[config.mk]
export PLATFORM = asap7
export DESIGN_NAME = alu_op_sequencer
export DESIGN_NICKNAME = d
export VERILOG_FILES = /design/src/rtl/alu_pkg.sv /design/src/rtl/alu_op_sequencer.sv
export SDC_FILE = /design/constraint.sdc
export NUM_CORES = 1
export LEC_CHECK = 0
export ABC_AREA = 1
export BUFFER_PORTS_ARGS = -buffer_cell BUFx2_ASAP7_75t_R
export CAP_MARGIN = 10
export CORE_MARGIN = 1
export CORE_UTILIZATION = 50
export CORNER = BC
export CTS_CLUSTER_SIZE = 40
export DETAILED_ROUTE_END_ITERATION = 10
export PLACE_DENSITY_LB_ADDON = 0.3
export SLEW_MARGIN = 10
export SYNTH_ARGS = -nofsm -noshare
export SYNTH_HDL_FRONTEND = slang
export SYNTH_SLANG_ARGS = --single-unit
[constraint.sdc]
# times in ps, capacitances in fF
create_clock -name clk -period 210 [get_ports clk]
set_input_delay 21 -clock clk [delete_from_list [all_inputs] [get_ports clk]]
set_output_delay 21 -clock clk [all_outputs]
set_load 0.5 [all_outputs]
[src/rtl/alu_pkg.sv]
// Shared encodings for the ALU operand/result sequencer: op codes, flag bit
// positions and the sequencer state type.
package alu_pkg;

    localparam logic [1:0] ALU_ADD = 2'b00;
    localparam logic [1:0] ALU_SUB = 2'b01;
    localparam logic [1:0] ALU_OR  = 2'b10;
    localparam logic [1:0] ALU_AND = 2'b11;

    // Bit positions inside the 4-bit {c,z,n,o} flag vector
    localparam int FLG_C = 3;
    localparam int FLG_Z = 2;
    localparam int FLG_N = 1;
    localparam int FLG_O = 0;

    typedef enum logic [1:0] {
        IDLE = 2'd0,
        EXEC = 2'd1,
        RESP = 2'd2
    } seq_state_t;

endpackage : alu_pkg

[src/rtl/alu_op_sequencer.sv]
// Initiator side of the ALU interface: registers ALU operands, waits one
// settle cycle, captures result/flags and returns them over valid/ready.
// Also keeps an accumulator, sticky carry/overflow and an op counter.
module alu_op_sequencer
    import alu_pkg::*;
#(
    parameter int WIDTH = 2,
    parameter int CNT_W = 8
) (
    input  logic             clk,
    input  logic             rst_n,
    input  logic             cmd_valid,
    output logic             cmd_ready,
    input  logic [1:0]       cmd_op,
    input  logic [WIDTH-1:0] cmd_a,
    input  logic [WIDTH-1:0] cmd_b,
    input  logic             cmd_use_acc,
    input  logic             clr_acc,
    output logic [WIDTH-1:0] alu_a,
    output logic [WIDTH-1:0] alu_b,
    output logic [1:0]       alu_s,
    input  logic [WIDTH-1:0] alu_y,
    input  logic [3:0]       alu_flags,
    output logic             rsp_valid,
    input  logic             rsp_ready,
    output logic [WIDTH-1:0] rsp_y,
    output logic [3:0]       rsp_flags,
    output logic [WIDTH-1:0] acc,
    output logic [1:0]       sticky_co,
    output logic [CNT_W-1:0] op_count
);

    seq_state_t       state_q, state_d;
    logic [WIDTH-1:0] alu_a_q, alu_a_d;
    logic [WIDTH-1:0] alu_b_q, alu_b_d;
    logic [1:0]       alu_s_q, alu_s_d;
    logic [WIDTH-1:0] rsp_y_q, rsp_y_d;
    logic [3:0]       rsp_flags_q, rsp_flags_d;
    logic [WIDTH-1:0] acc_q, acc_d;
    logic [1:0]       sticky_q, sticky_d;
    logic [CNT_W-1:0] cnt_q, cnt_d;

    logic accept;
    logic rsp_done;

    // Handshake decode: ready only when idle, or when the pending response
    // is consumed this cycle; both forced low while reset is held.
    always_comb begin
        cmd_ready = 1'b0;
        rsp_valid = 1'b0;
        if (rst_n) begin
            rsp_valid = (state_q == RESP);
            cmd_ready = (state_q == IDLE) || ((state_q == RESP) && rsp_ready);
        end
        accept   = cmd_valid && cmd_ready;
        rsp_done = rsp_valid && rsp_ready;
    end

    // Next-state and datapath update; every register holds by default.
    always_comb begin
        state_d     = state_q;
        alu_a_d     = alu_a_q;
        alu_b_d     = alu_b_q;
        alu_s_d     = alu_s_q;
        rsp_y_d     = rsp_y_q;
        rsp_flags_d = rsp_flags_q;
        acc_d       = acc_q;
        sticky_d    = sticky_q;
        cnt_d       = cnt_q;

        if (clr_acc) begin
            acc_d    = '0;
            sticky_d = '0;
        end

        // Operand a from the accumulator sees a same-cycle clear as zero.
        if (accept) begin
            alu_a_d = cmd_use_acc ? (clr_acc ? '0 : acc_q) : cmd_a;
            alu_b_d = cmd_b;
            alu_s_d = cmd_op;
        end

        unique case (state_q)
            IDLE: begin
                if (accept) state_d = EXEC;
            end
            EXEC: begin
                // Capture beats a concurrent clear for acc; sticky restarts
                // from this op's c/o when cleared.
                rsp_y_d     = alu_y;
                rsp_flags_d = alu_flags;
                acc_d       = alu_y;
                sticky_d    = (clr_acc ? 2'b00 : sticky_q)
                              | {alu_flags[FLG_C], alu_flags[FLG_O]};
                cnt_d       = cnt_q + 1'b1;
                state_d     = RESP;
            end
            RESP: begin
                if (rsp_done) state_d = accept ? EXEC : IDLE;
            end
            default: state_d = IDLE;
        endcase
    end

    // State and datapath registers with synchronous active-low reset.
    always_ff @(posedge clk) begin
        if (!rst_n) begin
            state_q     <= IDLE;
            alu_a_q     <= '0;
            alu_b_q     <= '0;
            alu_s_q     <= '0;
            rsp_y_q     <= '0;
            rsp_flags_q <= '0;
            acc_q       <= '0;
            sticky_q    <= '0;
            cnt_q       <= '0;
        end else begin
            state_q     <= state_d;
            alu_a_q     <= alu_a_d;
            alu_b_q     <= alu_b_d;
            alu_s_q     <= alu_s_d;
            rsp_y_q     <= rsp_y_d;
            rsp_flags_q <= rsp_flags_d;
            acc_q       <= acc_d;
            sticky_q    <= sticky_d;
            cnt_q       <= cnt_d;
        end
    end

    assign alu_a     = alu_a_q;
    assign alu_b     = alu_b_q;
    assign alu_s     = alu_s_q;
    assign rsp_y     = rsp_y_q;
    assign rsp_flags = rsp_flags_q;
    assign acc       = acc_q;
    assign sticky_co = sticky_q;
    assign op_count  = cnt_q;

endmodule : alu_op_sequencer

[asap7_excerpts/config.mk]
# Excerpt of asap7/config.mk
# A value set with ?= is a default, which the design's own settings replace.
export DONT_USE_CELLS          = *x1p*_ASAP7* *xp*_ASAP7*
export DONT_USE_CELLS          += SDF* ICG*
export IO_PLACER_H             ?= M4
export IO_PLACER_V             ?= M5
export MIN_ROUTING_LAYER       ?= M2
export MIN_CLK_ROUTING_LAYER   ?= M4
export MAX_ROUTING_LAYER       ?= M7
[asap7_excerpts/tech.lef]
# Excerpt of asap7/lef/asap7_tech_1x_201209.lef
LAYER M1
  TYPE ROUTING ;
  DIRECTION VERTICAL ;
  PITCH 0.036 ;
  WIDTH 0.018 ;
END M1
LAYER M2
  TYPE ROUTING ;
  DIRECTION HORIZONTAL ;
  WIDTH 0.018 ;
  PITCH 0.045 0.036 ;
END M2
LAYER M3
  TYPE ROUTING ;
  DIRECTION VERTICAL ;
  PITCH 0.036 ;
  WIDTH 0.018 ;
END M3
LAYER M4
  TYPE ROUTING ;
  DIRECTION HORIZONTAL ;
  PITCH 0.048 ;
  WIDTH 0.024 ;
END M4
LAYER M5
  TYPE ROUTING ;
  DIRECTION VERTICAL ;
  PITCH 0.048 ;
  WIDTH 0.024 ;
END M5
LAYER M6
  TYPE ROUTING ;
  DIRECTION HORIZONTAL ;
  PITCH 0.064 ;
  WIDTH 0.032 ;
END M6
LAYER M7
  TYPE ROUTING ;
  DIRECTION VERTICAL ;
  PITCH 0.064 ;
  WIDTH 0.032 ;
  TYPE ROUTING ;
  DIRECTION VERTICAL ;
END M7
# Excerpt of asap7/lef/asap7sc7p5t_28_R_1x_220121a.lef
SITE asap7sc7p5t
  CLASS CORE ;
  SIZE 0.054 BY 0.270 ;
END asap7sc7p5t
[asap7_excerpts/setRC.tcl]
# Excerpt of asap7/setRC.tcl
# Resistance in kohm and capacitance in fF, per um of wire. Final timing uses extracted values instead.
set_layer_rc -layer M2 -resistance 4.62311E-02 -capacitance 1.84542E-01
set_layer_rc -layer M3 -resistance 3.63251E-02 -capacitance 1.53955E-01
set_layer_rc -layer M4 -resistance 2.03083E-02 -capacitance 1.89434E-01
set_layer_rc -layer M5 -resistance 1.93005E-02 -capacitance 1.71593E-01
set_layer_rc -layer M6 -resistance 1.18619E-02 -capacitance 1.76146E-01
set_layer_rc -layer M7 -resistance 1.25311E-02 -capacitance 1.47030E-01
set_wire_rc -signal -resistance 3.23151E-02 -capacitance 1.73323E-01
set_wire_rc -clock -resistance 5.13971E-02 -capacitance 1.44549E-01
[asap7_excerpts/cells.lib]
/* An excerpt, not the whole library; the values are those that the flow read. It holds, for a
   selection of cell families, the type with the most total area after synthesis of run 1. It also
   covers part of the worst setup path after layout of run 1. Delay tables are given for some arcs
   of that path. The other tables are samples, cut to their first index points. Units and nominal
   conditions, the same in each file, are given once. Everything else is left out. */
/* asap7/lib/NLDM/asap7sc7p5t_AO_RVT_FF_nldm_211120.lib.gz */
library (asap7sc7p5t_AO_RVT_FF_nldm_211120) {
  delay_model : table_lookup;
  capacitive_load_unit (1,ff);
  leakage_power_unit : "1pW";
  time_unit : "1ps";
  voltage_unit : "1V";
  nom_temperature : 0;
  nom_voltage : 0.77;
  operating_conditions (PVT_0P77V_0C) {
    process : 1;
    temperature : 0;
    voltage : 0.77;
  }
  cell (AOI21x1_ASAP7_75t_R) {
    area : 0.11664;
    leakage_power () {
      value : 80.7926;
    }
    pin (Y) {
      direction : output;
      function : "(!A1 * !B) + (!A2 * !B)";
      max_capacitance : 23.04;
    }
    pin (A1) {
      direction : input;
      capacitance : 1.23979;
      rise_capacitance : 1.22328;
      fall_capacitance : 1.23979;
    }
    pin (A2) {
      direction : input;
      capacitance : 1.08977;
      rise_capacitance : 1.08884;
      fall_capacitance : 1.08977;
    }
    pin (B) {
      direction : input;
      capacitance : 1.24162;
      rise_capacitance : 1.24162;
      fall_capacitance : 1.23913;
    }
  }
}
/* asap7/lib/NLDM/asap7sc7p5t_INVBUF_RVT_FF_nldm_220122.lib.gz */
library (asap7sc7p5t_INVBUF_RVT_FF_nldm_211120) {
  lu_table_template (delay_template_7x7_x1) {
    variable_1 : input_net_transition;
    variable_2 : total_output_net_capacitance;
  }
  cell (BUFx3_ASAP7_75t_R) {
    area : 0.08748;
    pin (Y) {
      direction : output;
      function : "A";
      max_capacitance : 92.16;
      timing () {
        related_pin : "A";
        timing_sense : positive_unate;
        timing_type : combinational;
        cell_fall (delay_template_7x7_x1) {
          index_1 ("5, 10, 20, 40, 80, 160, 320");
          index_2 ("1.44, 2.88, 5.76, 11.52, 23.04, 46.08, 92.16");
          values ( \
            "12.1753, 13.7857, 16.5021, 21.2998, 30.376, 48.2728, 83.9723", \
            "13.7892, 15.4008, 18.1104, 22.91, 31.9999, 49.9048, 85.5989", \
            "16.8735, 18.4813, 21.196, 26.0084, 35.091, 52.977, 88.6855", \
            "21.4569, 23.1935, 26.0286, 30.9357, 40.0614, 57.9568, 93.6266", \
            "27.9178, 29.7985, 32.795, 37.8172, 47.0131, 64.9496, 100.498", \
            "36.7644, 38.8452, 42.1467, 47.4446, 56.6964, 74.5096, 110.114", \
            "49.6091, 51.953, 55.6697, 61.3955, 71.0156, 88.8578, 124.479" \
          );
        }
      }
    }
    pin (A) {
      direction : input;
      capacitance : 0.693513;
      rise_capacitance : 0.693366;
      fall_capacitance : 0.693513;
    }
  }
  cell (INVx1_ASAP7_75t_R) {
    area : 0.04374;
    leakage_power () {
      value : 32.6162;
    }
    pin (Y) {
      direction : output;
      function : "!A";
      max_capacitance : 46.08;
    }
    pin (A) {
      direction : input;
      capacitance : 0.683716;
      rise_capacitance : 0.683678;
      fall_capacitance : 0.683716;
    }
  }
}
/* asap7/lib/NLDM/asap7sc7p5t_OA_RVT_FF_nldm_211120.lib.gz */
library (asap7sc7p5t_OA_RVT_FF_nldm_211120) {
  lu_table_template (delay_template_7x7_x1) {
    variable_1 : input_net_transition;
    variable_2 : total_output_net_capacitance;
  }
  cell (OA211x2_ASAP7_75t_R) {
    area : 0.11664;
    pin (Y) {
      direction : output;
      function : "(A1 * B * C) + (A2 * B * C)";
      max_capacitance : 92.16;
      timing () {
        related_pin : "A1";
        timing_sense : positive_unate;
        timing_type : combinational;
        cell_fall (delay_template_7x7_x1) {
          index_1 ("5, 10, 20, 40, 80, 160, 320");
          index_2 ("1.44, 2.88, 5.76, 11.52, 23.04, 46.08, 92.16");
          values ( \
            "22.3442, 25.1284, 29.6738, 37.3822, 51.3795, 78.402, 132.084", \
            "23.382, 26.1797, 30.7215, 38.4405, 52.4282, 79.4527, 133.122", \
            "25.5373, 28.3181, 32.8476, 40.5566, 54.5544, 81.5686, 135.231", \
            "29.6306, 32.4652, 37.0322, 44.7566, 58.7274, 85.7134, 139.375", \
            "35.9326, 38.8888, 43.6299, 51.5342, 65.6721, 92.6947, 146.304", \
            "45.5305, 48.688, 53.6975, 61.8847, 76.2066, 103.418, 157.27", \
            "60.4809, 63.9684, 69.401, 77.8479, 92.7163, 119.754, 173.453" \
          );
        }
      }
    }
    pin (A1) {
      direction : input;
      capacitance : 0.541166;
      rise_capacitance : 0.536639;
      fall_capacitance : 0.541166;
    }
    pin (A2) {
      direction : input;
      capacitance : 0.570419;
      rise_capacitance : 0.570067;
      fall_capacitance : 0.570419;
    }
    pin (B) {
      direction : input;
      capacitance : 0.437017;
      rise_capacitance : 0.437017;
      fall_capacitance : 0.430291;
    }
    pin (C) {
      direction : input;
      capacitance : 0.447261;
      rise_capacitance : 0.447261;
      fall_capacitance : 0.439142;
    }
  }
}
/* asap7/lib/NLDM/asap7sc7p5t_SIMPLE_RVT_FF_nldm_211120.lib.gz */
library (asap7sc7p5t_SIMPLE_RVT_FF_nldm_250407) {
  cell (AND3x1_ASAP7_75t_R) {
    area : 0.08748;
    cell_leakage_power : 64.4823;
    leakage_power () {
      value : 64.4823;
    }
    pin (Y) {
      direction : output;
      function : "(A * B * C)";
      max_capacitance : 46.08;
    }
    pin (A) {
      direction : input;
      capacitance : 0.653322;
      rise_capacitance : 0.652422;
      fall_capacitance : 0.653322;
    }
    pin (B) {
      direction : input;
      capacitance : 0.612447;
      rise_capacitance : 0.612447;
      fall_capacitance : 0.601276;
    }
    pin (C) {
      direction : input;
      capacitance : 0.645417;
      rise_capacitance : 0.645417;
      fall_capacitance : 0.633478;
    }
  }
}
/* asap7/lib/NLDM/asap7sc7p5t_SEQ_RVT_FF_nldm_220123.lib */
library (asap7sc7p5t_SEQ_RVT_FF_nldm_220123) {
  lu_table_template (delay_template_7x7) {
    variable_1 : input_net_transition;
    variable_2 : total_output_net_capacitance;
  }
  power_lut_template (passive_power_template_7x1) {
    variable_1 : input_transition_time;
  }
  cell (DFFHQNx1_ASAP7_75t_R) {
    area : 0.2916;
    leakage_power () {
      value : 150.698;
    }
    pin (QN) {
      direction : output;
      function : "IQN";
      max_capacitance : 46.08;
      timing () {
        related_pin : "CLK";
        timing_sense : non_unate;
        timing_type : rising_edge;
        cell_fall (delay_template_7x7) {
          index_1 ("5, 10, 20, 40, 80, 160, 320");
          index_2 ("0.72, 1.44, 2.88, 5.76, 11.52, 23.04, 46.08");
          values ( \
            "32.221, 35.789, 41.5655, 50.4255, 65.2031, 92.4605, 145.878", \
            "33.746, 37.3171, 43.095, 51.954, 66.7169, 93.9906, 147.409", \
            "36.461, 40.0331, 45.8049, 54.6668, 69.46, 96.7046, 150.123", \
            "40.3932, 43.9543, 49.7248, 58.5865, 73.3693, 100.627, 154.045", \
            "45.564, 49.1282, 54.8955, 63.7651, 78.5317, 105.809, 159.231", \
            "52.3004, 55.8437, 61.6145, 70.4879, 85.2735, 112.537, 165.966", \
            "60.604, 64.1543, 69.9242, 78.7897, 93.5819, 120.861, 174.31" \
          );
        }
      }
    }
    pin (CLK) {
      direction : input;
      capacitance : 0.52201;
      rise_capacitance : 0.517449;
      fall_capacitance : 0.52201;
      internal_power () {
        when : "(!D * !QN)";
        fall_power (passive_power_template_7x1) {
          index_1 ("5, 10");
          values ( \
            "0.729938, 0.724046" \
          );
        }
      }
    }
    pin (D) {
      direction : input;
      capacitance : 0.62135;
      rise_capacitance : 0.62135;
      fall_capacitance : 0.619256;
    }
    ff (IQN,IQNN) {
      clocked_on : "CLK";
      next_state : "!D";
    }
  }
}
* Cells and area after synthesis of run 1, for the excerpt's cell types
** Instances and area
- DFFHQNx1 :: count 26, total area 7.582 um2
- INVx1 :: count 34, total area 1.487 um2
- AOI21x1 :: count 10, total area 1.166 um2
- AND3x1 :: count 12, total area 1.050 um2
- OA211x2 :: count 1, total area 0.117 um2
- BUFx3 :: count 1, total area 0.087 um2
- types not in the excerpt (16) :: count 55, total area 5.876 um2
- total :: count 139, total area 17.365 um2

* Worst setup path after layout of run 1, arc by arc
Extracted parasitics: loads include the wires, and delays are computed at the effective capacitance, not at the whole load.
** Start of the path
- Kind :: register to output
- Launch clock arrival :: 36.1 ps
** Arcs
- DFFHQNx1 :: arc CLK to QN, edges rise to fall, wire delay to the input 0.0 ps, input slew 30.8 ps, fanout 2, load 3.38 fF, arc delay 49.4 ps, arrival at the output 85.5 ps
- BUFx3 :: arc A to Y, edges fall to fall, wire delay to the input 0.1 ps, input slew 27.7 ps, fanout 7, load 5.20 fF, arc delay 22.3 ps, arrival at the output 107.9 ps
- OA211x2 :: arc A1 to Y, edges fall to fall, wire delay to the input 0.2 ps, input slew 13.0 ps, fanout 2, load 3.27 fF, arc delay 27.2 ps, arrival at the output 135.3 ps
- BUFx2 :: arc A to Y, edges fall to fall, wire delay to the input 0.6 ps, input slew 16.6 ps, fanout 1, load 0.69 fF, arc delay 15.9 ps, arrival at the output 151.8 ps
** At the end point
- Arrival :: 151.9 ps
- Required time :: 189.0 ps
- Setup slack :: 37.1 ps

==> flow_metrics.tcl, run 1 <==
set metrics [dict create \
    status "completed" \
    min_delay_path_depth 3 \
    htreeDepth 1 \
    cts_root_buf "BUFx2" \
    drc 0 \
    r2r_cells 6 \
    finClkSkew_ps 3.03 \
    seq_area_sq_um 7.58 \
    dr.pass1.iters 2 \
    vias 1264 \
    rsz0062_at_grt "false" \
    syn_nets 157 \
    routed_via_density 5.40 \
    numCtsBuffers 3 \
    r2r-start "state_q[0]$_SDFFE_PN0P_" \
    routed-wl-m3_microns 149 \
    placed_area_sq_um 21.4 \
    grt_pass1_vias 1314 \
    cts_hold_buf 8 \
    fin_util_pct 67.7 \
    cellLeakagePower_nw 12.9 \
    num_rows 21 \
    required_ps 189 \
    yosysTopAreaCell "DFFHQNx1" \
    cts_tree "done" \
    netlist_instances 139 \
    maxSlewHeadroom_pct 75.3 \
    synth.most_common_cell "INVx1" \
    p_seq_share_pct 60.3 \
    post-route-period-util_pct 82.3 \
    synth_flop_cell "DFFHQNx1" \
    slew_viol_final 0 \
    combPwrFrac_pct 17.8 \
    synth_top_cell_area_share_pct 43.7 \
    cap_violations 0 \
    cts_sinks 26 \
    setup_viol_count_final 0 \
    finalHoldViolCount 0 \
    startpoint_type "flip-flop" \
    drive_gt1_share_pct 42.7 \
    crit_type "reg2out" \
    area_growth_pct 28.9 \
    synth_area_sq_um 17.4 \
    wl_m2_microns 109 \
    m4RoutedLength_microns 32 \
    antennaDiodeCount 0 \
    period_needed_ps 173 \
    fp.dieH_microns 7.89 \
    synth.distinct_cells 22 \
    cp_max_fo 7 \
    core_area_sq_um 33.1 \
    r2r_slack_ps 41 \
    initial_core_util_pct 52.5 \
    holdWs_ps 1.34 \
    gp_congestion 0.502 \
    worstHoldPathType "in2reg" \
    hold_end "rsp_flags[0]$_SDFFE_PN0P_" \
    dieArea_sq_um 62.3 \
    clk_pin_slew_ps 31 \
    synth_seq_cells 26 \
    clkLatencyLatePin_ps 36 \
    synth_seq_area_share_pct 43.7 \
    ant_nets 0 \
    synthTopCellsByCount "INVx1 (34), DFFHQNx1 (26), AND3x1 (12), AO21x1 (12)" \
    power_density_mw_per_mm2 15000 \
    cp.arrival_ps 152 \
    clockBufferDepth 2 \
    multi_input_area_sq_um 7.71 \
    post_cts_resized 0 \
    min-delay-start "alu_flags[0]" \
    intPower_mw 0.247 \
    io_pins 44 \
    switching_power_mw 0.0887 \
    die_x_microns 7.89 \
    wirelength_microns 311 \
    fin_nets 212 \
    peakVddDrop_uv 9880 \
    grt_usage_pct 6.43 \
    syn_area_per_cell_sq_um 0.125 \
    synth_area_leaders "DFFHQNx1 (44%), INVx1 (8.6%), AOI21x1 (6.7%), AND3x1 (6.0%), AO21x1 (6.0%)" \
    synthArstFlopShare_pct 0 \
    grt_pass1_wl_microns 506 \
    fin_area_sq_um 22.4 \
    grt_max_degree 18 \
    wl_per_cell_microns 1.33 \
    first_iter_violations 34 \
    crit_path_end_kind "primary output" \
    power.total_mw 0.336 \
    tightest_slew_ps 79.0 \
    port_buffers 43 \
    postCtsSetupBuffers 0 \
    globalRouteOverflowTotal 0 \
    max_freq_ghz 5.78 \
    r2r-end "op_count[7]$_SDFFE_PN0P_" \
    swShare_pct 26.4 \
    nFillCells 192 \
    yosysWarnings 1 \
    clkPwrFrac_pct 21.9 \
    dp_hpwl_microns 251 \
    setup_tns_ps 0 \
]
state kept, by name (all words and copies together) (netlist names):
signal	count
state_q	2
alu_s	2
op_count	8
alu_a	2
rsp_flags	4
alu_b	2
rsp_y	2
acc	2
sticky_co	2
per-layer routing:
metal	track usage (%)	vias up	part of all wire (%)
M1	-	533	-
M2	11.9	637	35
M3	13.5	65	48
M4	3.40	29	10
M5	2.81	0	6.4
M6	0	0	0
M7	0	-	0
cell families after synthesis:
family | count (synthesis) | synth area share [%]
buffers and inverters | 41 | 11.9
AOI/OAI and AO/OA | 35 | 21.2
and+or+nand+nor | 37 | 23.3
DFF | 26 | 43.7
layout make-up:
| class | count | share of cell area, % |
|---|---|---|
| flip-flops and latches | 26 | 33.9 |
| repair buffers | 54 | 17.7 |
| clock buffers | 3 | 0.977 |
| well taps | 42 | 5.47 |
| multi-input cells | 72 | 34.5 |
| inverters | 37 | 7.56 |
per-stage QoR:
stage          worst slack, ps  std cells
6_report                  37.1        234
5_1_grt                   31.6        234
4_1_cts                   36.4        232
3_5_place_dp              39.4        221
3_3_place_gp              42.9        221
2_1_floorplan             36.1        139
worst max-delay path: stages (launching register included):
cell and delay, ps:
DFFHQNx1 49, BUFx3 22, OA211x2 27, BUFx2 16
placed cells by master (no fill, tap or decap), types with 5 or more instances in the layout:
cell	instances
DFFHQNx1	26
AND3x1	12
AO21x1	12
AOI21x1	10
NAND2x1	5
BUFx2	56
INVx1	34
NOR2x2	6
OA21x2	10
NOR2x1	8
power groups by stage:
| stage | clock [mW] | combinational (mW) | sequential, mW |
|---|---|---|---|
| 2_1_floorplan | 0 | 0.0376 | 0.210 |
| 3_3_place_gp | 0 | 0.0555 | 0.209 |
| 6_report | 0.0735 | 0.0599 | 0.202 |
| 3_5_place_dp | 0 | 0.0562 | 0.210 |
| 5_1_grt | 0.0799 | 0.0628 | 0.203 |
| 4_1_cts | 0.0746 | 0.0595 | 0.202 |
worst max-delay path by stage:
stage          cells after the start                  endpoint                    start
6_report                           3                 cmd_ready  state_q[1]$_SDFFE_PN0P_
5_1_grt                            3                 cmd_ready  state_q[1]$_SDFFE_PN0P_
4_1_cts                            3                 cmd_ready  state_q[1]$_SDFFE_PN0P_
3_5_place_dp                       6  op_count[6]$_SDFFE_PN0P_  state_q[0]$_SDFFE_PN0P_
3_3_place_gp                       6  op_count[6]$_SDFFE_PN0P_  state_q[0]$_SDFFE_PN0P_
2_1_floorplan                      7  op_count[6]$_SDFFE_PN0P_  state_q[1]$_SDFFE_PN0P_
Note: power is estimated with default switching activity, not from simulation.
==> run 2, diff against run 1 <==
- ABC_AREA: 1 -> 0
- clock period: 210 -> 172 ps (I/O delays scaled with it)
==> run 2 against run 1 <==
  * Die area is 3.0% lower
  * Largest cell class is now registers
  * First-iteration DRC count down 68%
  * Non-clock buffer count decreased by 1
  * Highest routed layer unchanged
  * Clock skew fell by 0.97 ps
==> flow_metrics.tcl, run 2 <==
set metrics [dict create \
    required_ps 203 \
    startpoint "op_count[0]$_SDFFE_PN0P_" \
    crit_path_max_incr_delay_ps 50 \
    dpl_worst_slack_ps 10.8 \
    finalHoldViolCount 0 \
    synth_seq_area_share_pct 45.5 \
    antennaDiodeCount 0 \
    rsz0062_at_grt "false" \
    globalRouteOverflowTotal 0 \
    synthArstFlopShare_pct 0 \
    setup_viol_count_final 0 \
    drc 0 \
    crit_type "reg2reg" \
    r2r-end "op_count[7]$_SDFFE_PN0P_" \
    r2r_cells 4 \
    syn_nets 152 \
    power.total_mw 0.421 \
    cp.arrival_ps 192 \
    crit_path_end_kind "flip-flop" \
    m4RoutedLength_microns 27 \
    maxSlewHeadroom_pct 85.8 \
    cap_violations 0 \
    synth.distinct_cells 21 \
    io_pins 44 \
    grt_usage_pct 6.31 \
    gp_congestion 0.508 \
    synth_seq_cells 26 \
    core_area_sq_um 32.5 \
    worstHoldPathType "in2reg" \
    slew_viol_final 0 \
    tightest_slew_ps 45.3 \
    cts_tree "done" \
    initial_core_util_pct 51.4 \
    routed-wl-m3_microns 133 \
    fin_util_pct 66.3 \
    cts_root_buf "BUFx2" \
    synth_top_cell_area_share_pct 45.5 \
    fin_area_sq_um 21.5 \
    layout_setup_ws_ps 10.7 \
    synthTopCellsByCount "INVx1 (27), DFFHQNx1 (26), AND2x2 (13)" \
    synth.most_common_cell "INVx1" \
    clk_pin_slew_ps 32 \
    cp_max_fo 6 \
    wirelength_microns 294 \
    power_density_mw_per_mm2 19600 \
    die_x_microns 7.78 \
    numCtsBuffers 3 \
    routed_via_density 5.46 \
    peakVddDrop_uv 10400 \
    grt_pass1_wl_microns 501 \
    dp_hpwl_microns 237 \
    grt_max_degree 27 \
    layout_common_cells "BUFx2 (50), INVx1 (27), DFFHQNx1 (26), AND2x2 (13), AND3x1 (11)" \
    htreeDepth 1 \
    placed_area_sq_um 20.9 \
    setup_tns_ps 0 \
    dr.pass1.iters 2 \
    max_freq_ghz 6.20 \
    r2r_slack_ps 11 \
    startpoint_type "flip-flop" \
    synth_flop_cell "DFFHQNx1" \
    drive_gt1_share_pct 50.8 \
    fp.dieH_microns 7.78 \
    cts_sinks 26 \
    fin_nets 204 \
    wl_per_cell_microns 1.30 \
    status "completed" \
    layout_commonest_cell "BUFx2" \
    port_buffers 43 \
    area_growth_pct 29.0 \
    synth_area_leaders "DFFHQNx1 (45%), INVx1 (7.1%), OA211x2 (7.0%), AND2x2 (6.8%), AND3x1 (5.8%)" \
    ant_nets 0 \
    endpoint "op_count[7]$_SDFFE_PN0P_" \
    yosysWarnings 1 \
    grt_pass1_vias 1271 \
    largest_register_ffs 8 \
    netlist_instances 134 \
    yosysTopAreaCell "DFFHQNx1" \
    finClkSkew_ps 2.05 \
    crit_slowest_cell "OR5x1" \
    period_needed_ps 161 \
    num_rows 21 \
    first_iter_violations 11 \
    crit_chain "OR2x2 > OR5x1 > OAI21x1 > AND3x1" \
    r2r-start "op_count[0]$_SDFFE_PN0P_" \
    synth_area_sq_um 16.7 \
    clockBufferDepth 2 \
    vias 1240 \
    syn_area_per_cell_sq_um 0.124 \
    dieArea_sq_um 60.5 \
    post-route-period-util_pct 93.8 \
    clkLatencyLatePin_ps 36 \
    cellLeakagePower_nw 13.7 \
    wl_m2_microns 114 \
]
-- run 2: routing by layer --
metal  up-vias  part of all wire, %  global-route usage [%]
M6           0                    0                       0
M7           -                    0                       0
M2         619                   39                    13.0
M3          68                   45                    12.8
M5           0                  6.1                    2.25
M1         526                    -                       -
M4          27                  9.2                    2.87
-- run 2: cell type report --
| cell class | count | area [sq um] |
|---|---|---|
| Fill cell | 173 | 10.9 |
| Inverter | 29 | 1.30 |
| Timing Repair Buffer | 53 | 3.95 |
| Tap cell | 42 | 1.22 |
| Clock buffer | 4 | 0.335 |
| Multi-Input combinational cell | 73 | 7.13 |
| Sequential cell | 26 | 7.58 |
-- run 2: worst max-delay path: cells and delay by family, from the launching register on --
kind | cells | cell delay, ps
and+or+nand+nor | 3 | 91
DFF | 1 | 47
AOI/OAI and AO/OA | 1 | 16
-- run 2: how the worst min path moves through the flow --
stage | from | endpoint | depth (start not counted)
global route | clr_acc | sticky_co[1]$_SDFF_PN0_ | 3
CTS | cmd_valid | state_q[0]$_SDFFE_PN0P_ | 3
detailed placement | cmd_b[0] | alu_b[0]$_SDFFE_PN0P_ | 2
global placement | cmd_b[1] | alu_b[1]$_SDFFE_PN0P_ | 2
floorplan | cmd_valid | state_q[0]$_SDFFE_PN0P_ | 2
finish | cmd_valid | state_q[0]$_SDFFE_PN0P_ | 3
-- run 2: power breakdown --
part	switching [mW]	total (mW)	internal, mW	leakage, nW
Clock	0.0679	0.106	0.0379	0.217
Sequential	0.00463	0.245	0.240	4.25
Combinational	0.0295	0.0702	0.0407	9.25
Total	0.102	0.421	0.319	13.7
-- run 2: cell families after synthesis --
family,Yosys count,synth area share [%]
AO/OA/AOI/OAI,27,17.0
XOR/XNOR,2,2.01
buffers and inverters,35,11.8
flip-flops,26,45.5
AND/OR/NAND/NOR,44,23.7
-- run 2: stage by stage --
stage,hold WS [ps],std cells
after floorplan,22.6,134
after global placement,39.9,219
after detailed placement,39.9,219
after CTS,3.07,227
after global routing,3.65,227
final,3.54,227
-- run 2: what timing repair did --
item / in CTS / in global routing
setup buffers: 0 / 0
hold buffers: 4 / 0
hold endpoints to repair: 4 / 0
resized for setup: 0 / 0
==> run 3, diff against run 2 <==
- SETUP_SLACK_MARGIN: default -> 50.0
==> run 3 against run 2 <==
  * Combinational power grew 27%
  * Sequential cell count unchanged
  * Die area unchanged
  * First-iteration DRC count is 9.1% higher
  * Critical path type is now reg2out
  * Highest routed layer unchanged
==> flow_metrics.tcl, run 3 (synthesis results as in run 2) <==
set metrics [dict create \
    wl_per_cell_microns 1.42 \
    grt_pass1_vias 1372 \
    cp_max_fo 4 \
    num_rows 21 \
    core_area_sq_um 32.5 \
    crit_path_end_kind "primary output" \
    rsz0062_at_grt "true" \
    layout_commonest_cell "BUFx2" \
    drive_gt1_share_pct 58.6 \
    crit_path_max_incr_delay_ps 48 \
    port_buffers 43 \
    cp.arrival_ps 137 \
    cts_sinks 26 \
    startpoint_type "flip-flop" \
    peakVddDrop_uv 9930 \
    initial_core_util_pct 51.4 \
    nFillCells 164 \
    m4RoutedLength_microns 34 \
    vias 1356 \
    slew_viol_final 0 \
    clkLatencyLatePin_ps 37 \
    setup_viol_count_final 0 \
    numCtsBuffers 3 \
    die_x_microns 7.78 \
    finClkSkew_ps 2.52 \
    ant_nets 0 \
    cts_tree "done" \
    wirelength_microns 347 \
    required_ps 155 \
    globalRouteOverflowTotal 0 \
    setup_tns_ps 0 \
    area_growth_pct 42.6 \
    wl_m2_microns 120 \
    clockBufferDepth 2 \
    io_pins 44 \
    grt_max_degree 27 \
    fp.dieH_microns 7.78 \
    crit_type "reg2out" \
    worstHoldPathType "in2reg" \
    dp_hpwl_microns 239 \
    routed_via_density 5.53 \
    dr.pass1.iters 3 \
    crit_chain "OA211x2 > BUFx3" \
    holdWs_ps 1.42 \
    cts_root_buf "BUFx2" \
    first_iter_violations 12 \
    gp_congestion 0.510 \
    largest_register_ffs 8 \
    drc 0 \
    finalHoldViolCount 0 \
    antennaDiodeCount 0 \
    period_needed_ps 154 \
    status "completed" \
    post-route-period-util_pct 89.8 \
    critPathBufInv 1 \
    crit_slowest_cell "DFFHQNx1" \
    fin_nets 223 \
    max_freq_ghz 6.47 \
    dieArea_sq_um 60.5 \
    maxSlewHeadroom_pct 86.6 \
    cellLeakagePower_nw 17.2 \
    grt_usage_pct 7.12 \
    power_density_mw_per_mm2 17800 \
    crit_family "flip-flops" \
    cap_violations 0 \
    routed-wl-m3_microns 172 \
    tightest_slew_ps 42.7 \
    htreeDepth 1 \
    layout_common_cells "BUFx2 (39), BUFx3 (31), DFFHQNx1 (26), INVx1 (22), AND2x2 (12)" \
    grt_pass1_wl_microns 548 \
    clk_pin_slew_ps 30 \
]
-- run 3: cell types whose count changed in the layout (fill, tap and decap cells not counted), sizes merged --
cell / delta
BUF: +18
-- run 3: timing repair --
action / in CTS / in global routing
hold endpoints to repair: 4 / 0
hold buffers: 4 / 0
pin swaps: 15 / 10
setup buffers: 16 / 4
endpoints found under the setup margin: 29 / 37
gates resized for setup: 20 / 10
-- run 3: area by class of cell --
class | instances | area, sq um | area share, %
Inverter | 29 | 1.43 | 6.01
Multi-Input combinational cell | 73 | 7.26 | 30.5
Clock buffer | 3 | 0.219 | 0.920
Sequential cell | 26 | 7.58 | 31.9
Tap cell | 42 | 1.22 | 5.15
Timing Repair Buffer | 72 | 6.07 | 25.5
-- run 3: worst paths after layout --
check / start / to / slack, ps / depth (start not counted)
setup / recovery: state_q[0]$_SDFFE_PN0P_ / cmd_ready / 18 / 2
hold / removal: cmd_valid / state_q[0]$_SDFFE_PN0P_ / 1 / 3
setup reg to reg: state_q[0]$_SDFFE_PN0P_ / alu_b[0]$_SDFFE_PN0P_ / 20 / 5
hold reg to reg: alu_a[1]$_SDFFE_PN0P_ / alu_a[1]$_SDFFE_PN0P_ / 52 / 2
-- run 3: worst reg2reg max path, delay by kind of cell, from the launching register on --
family | cells | stage delay [ps]
AO/OA/AOI/OAI | 3 | 75
buffers and inverters | 2 | 29
flip-flops | 1 | 48
-- run 3: power by group --
part           internal (mW)  leakage, nW  switching (mW)
combinational         0.0539         12.8          0.0353
clock                 0.0240        0.130          0.0655
sequential             0.240         4.25         0.00434
total                  0.318         17.2           0.105
-- run 3: per-layer routing --
layer  part of all wire, %  global-route usage (%)  vias to the layer above
M3                      50                    14.5                       80
M7                       0                       0                        -
M6                       0                       0                        0
M2                      35                    14.2                      683
M5                     5.8                    3.27                        0
M4                     9.8                    2.94                       30
M1                       -                       -                      563
-- run 3: stage by stage --
| step | instances | power [mW] | util (%) | cell area [sq um] | setup slack (ps) |
|---|---|---|---|---|---|
| after floorplan | 134 | 0.300 | - | 16.7 | 20.1 |
| after global placement | 218 | 0.321 | 64.2 | 20.8 | 14.1 |
| after detailed placement | 218 | 0.322 | 64.2 | 20.8 | 11.6 |
| after CTS | 241 | 0.419 | 71.5 | 23.2 | 18.6 |
| after global routing | 245 | 0.433 | 73.3 | 23.8 | 14.9 |
| final | 245 | 0.423 | 73.3 | 23.8 | 17.5 |
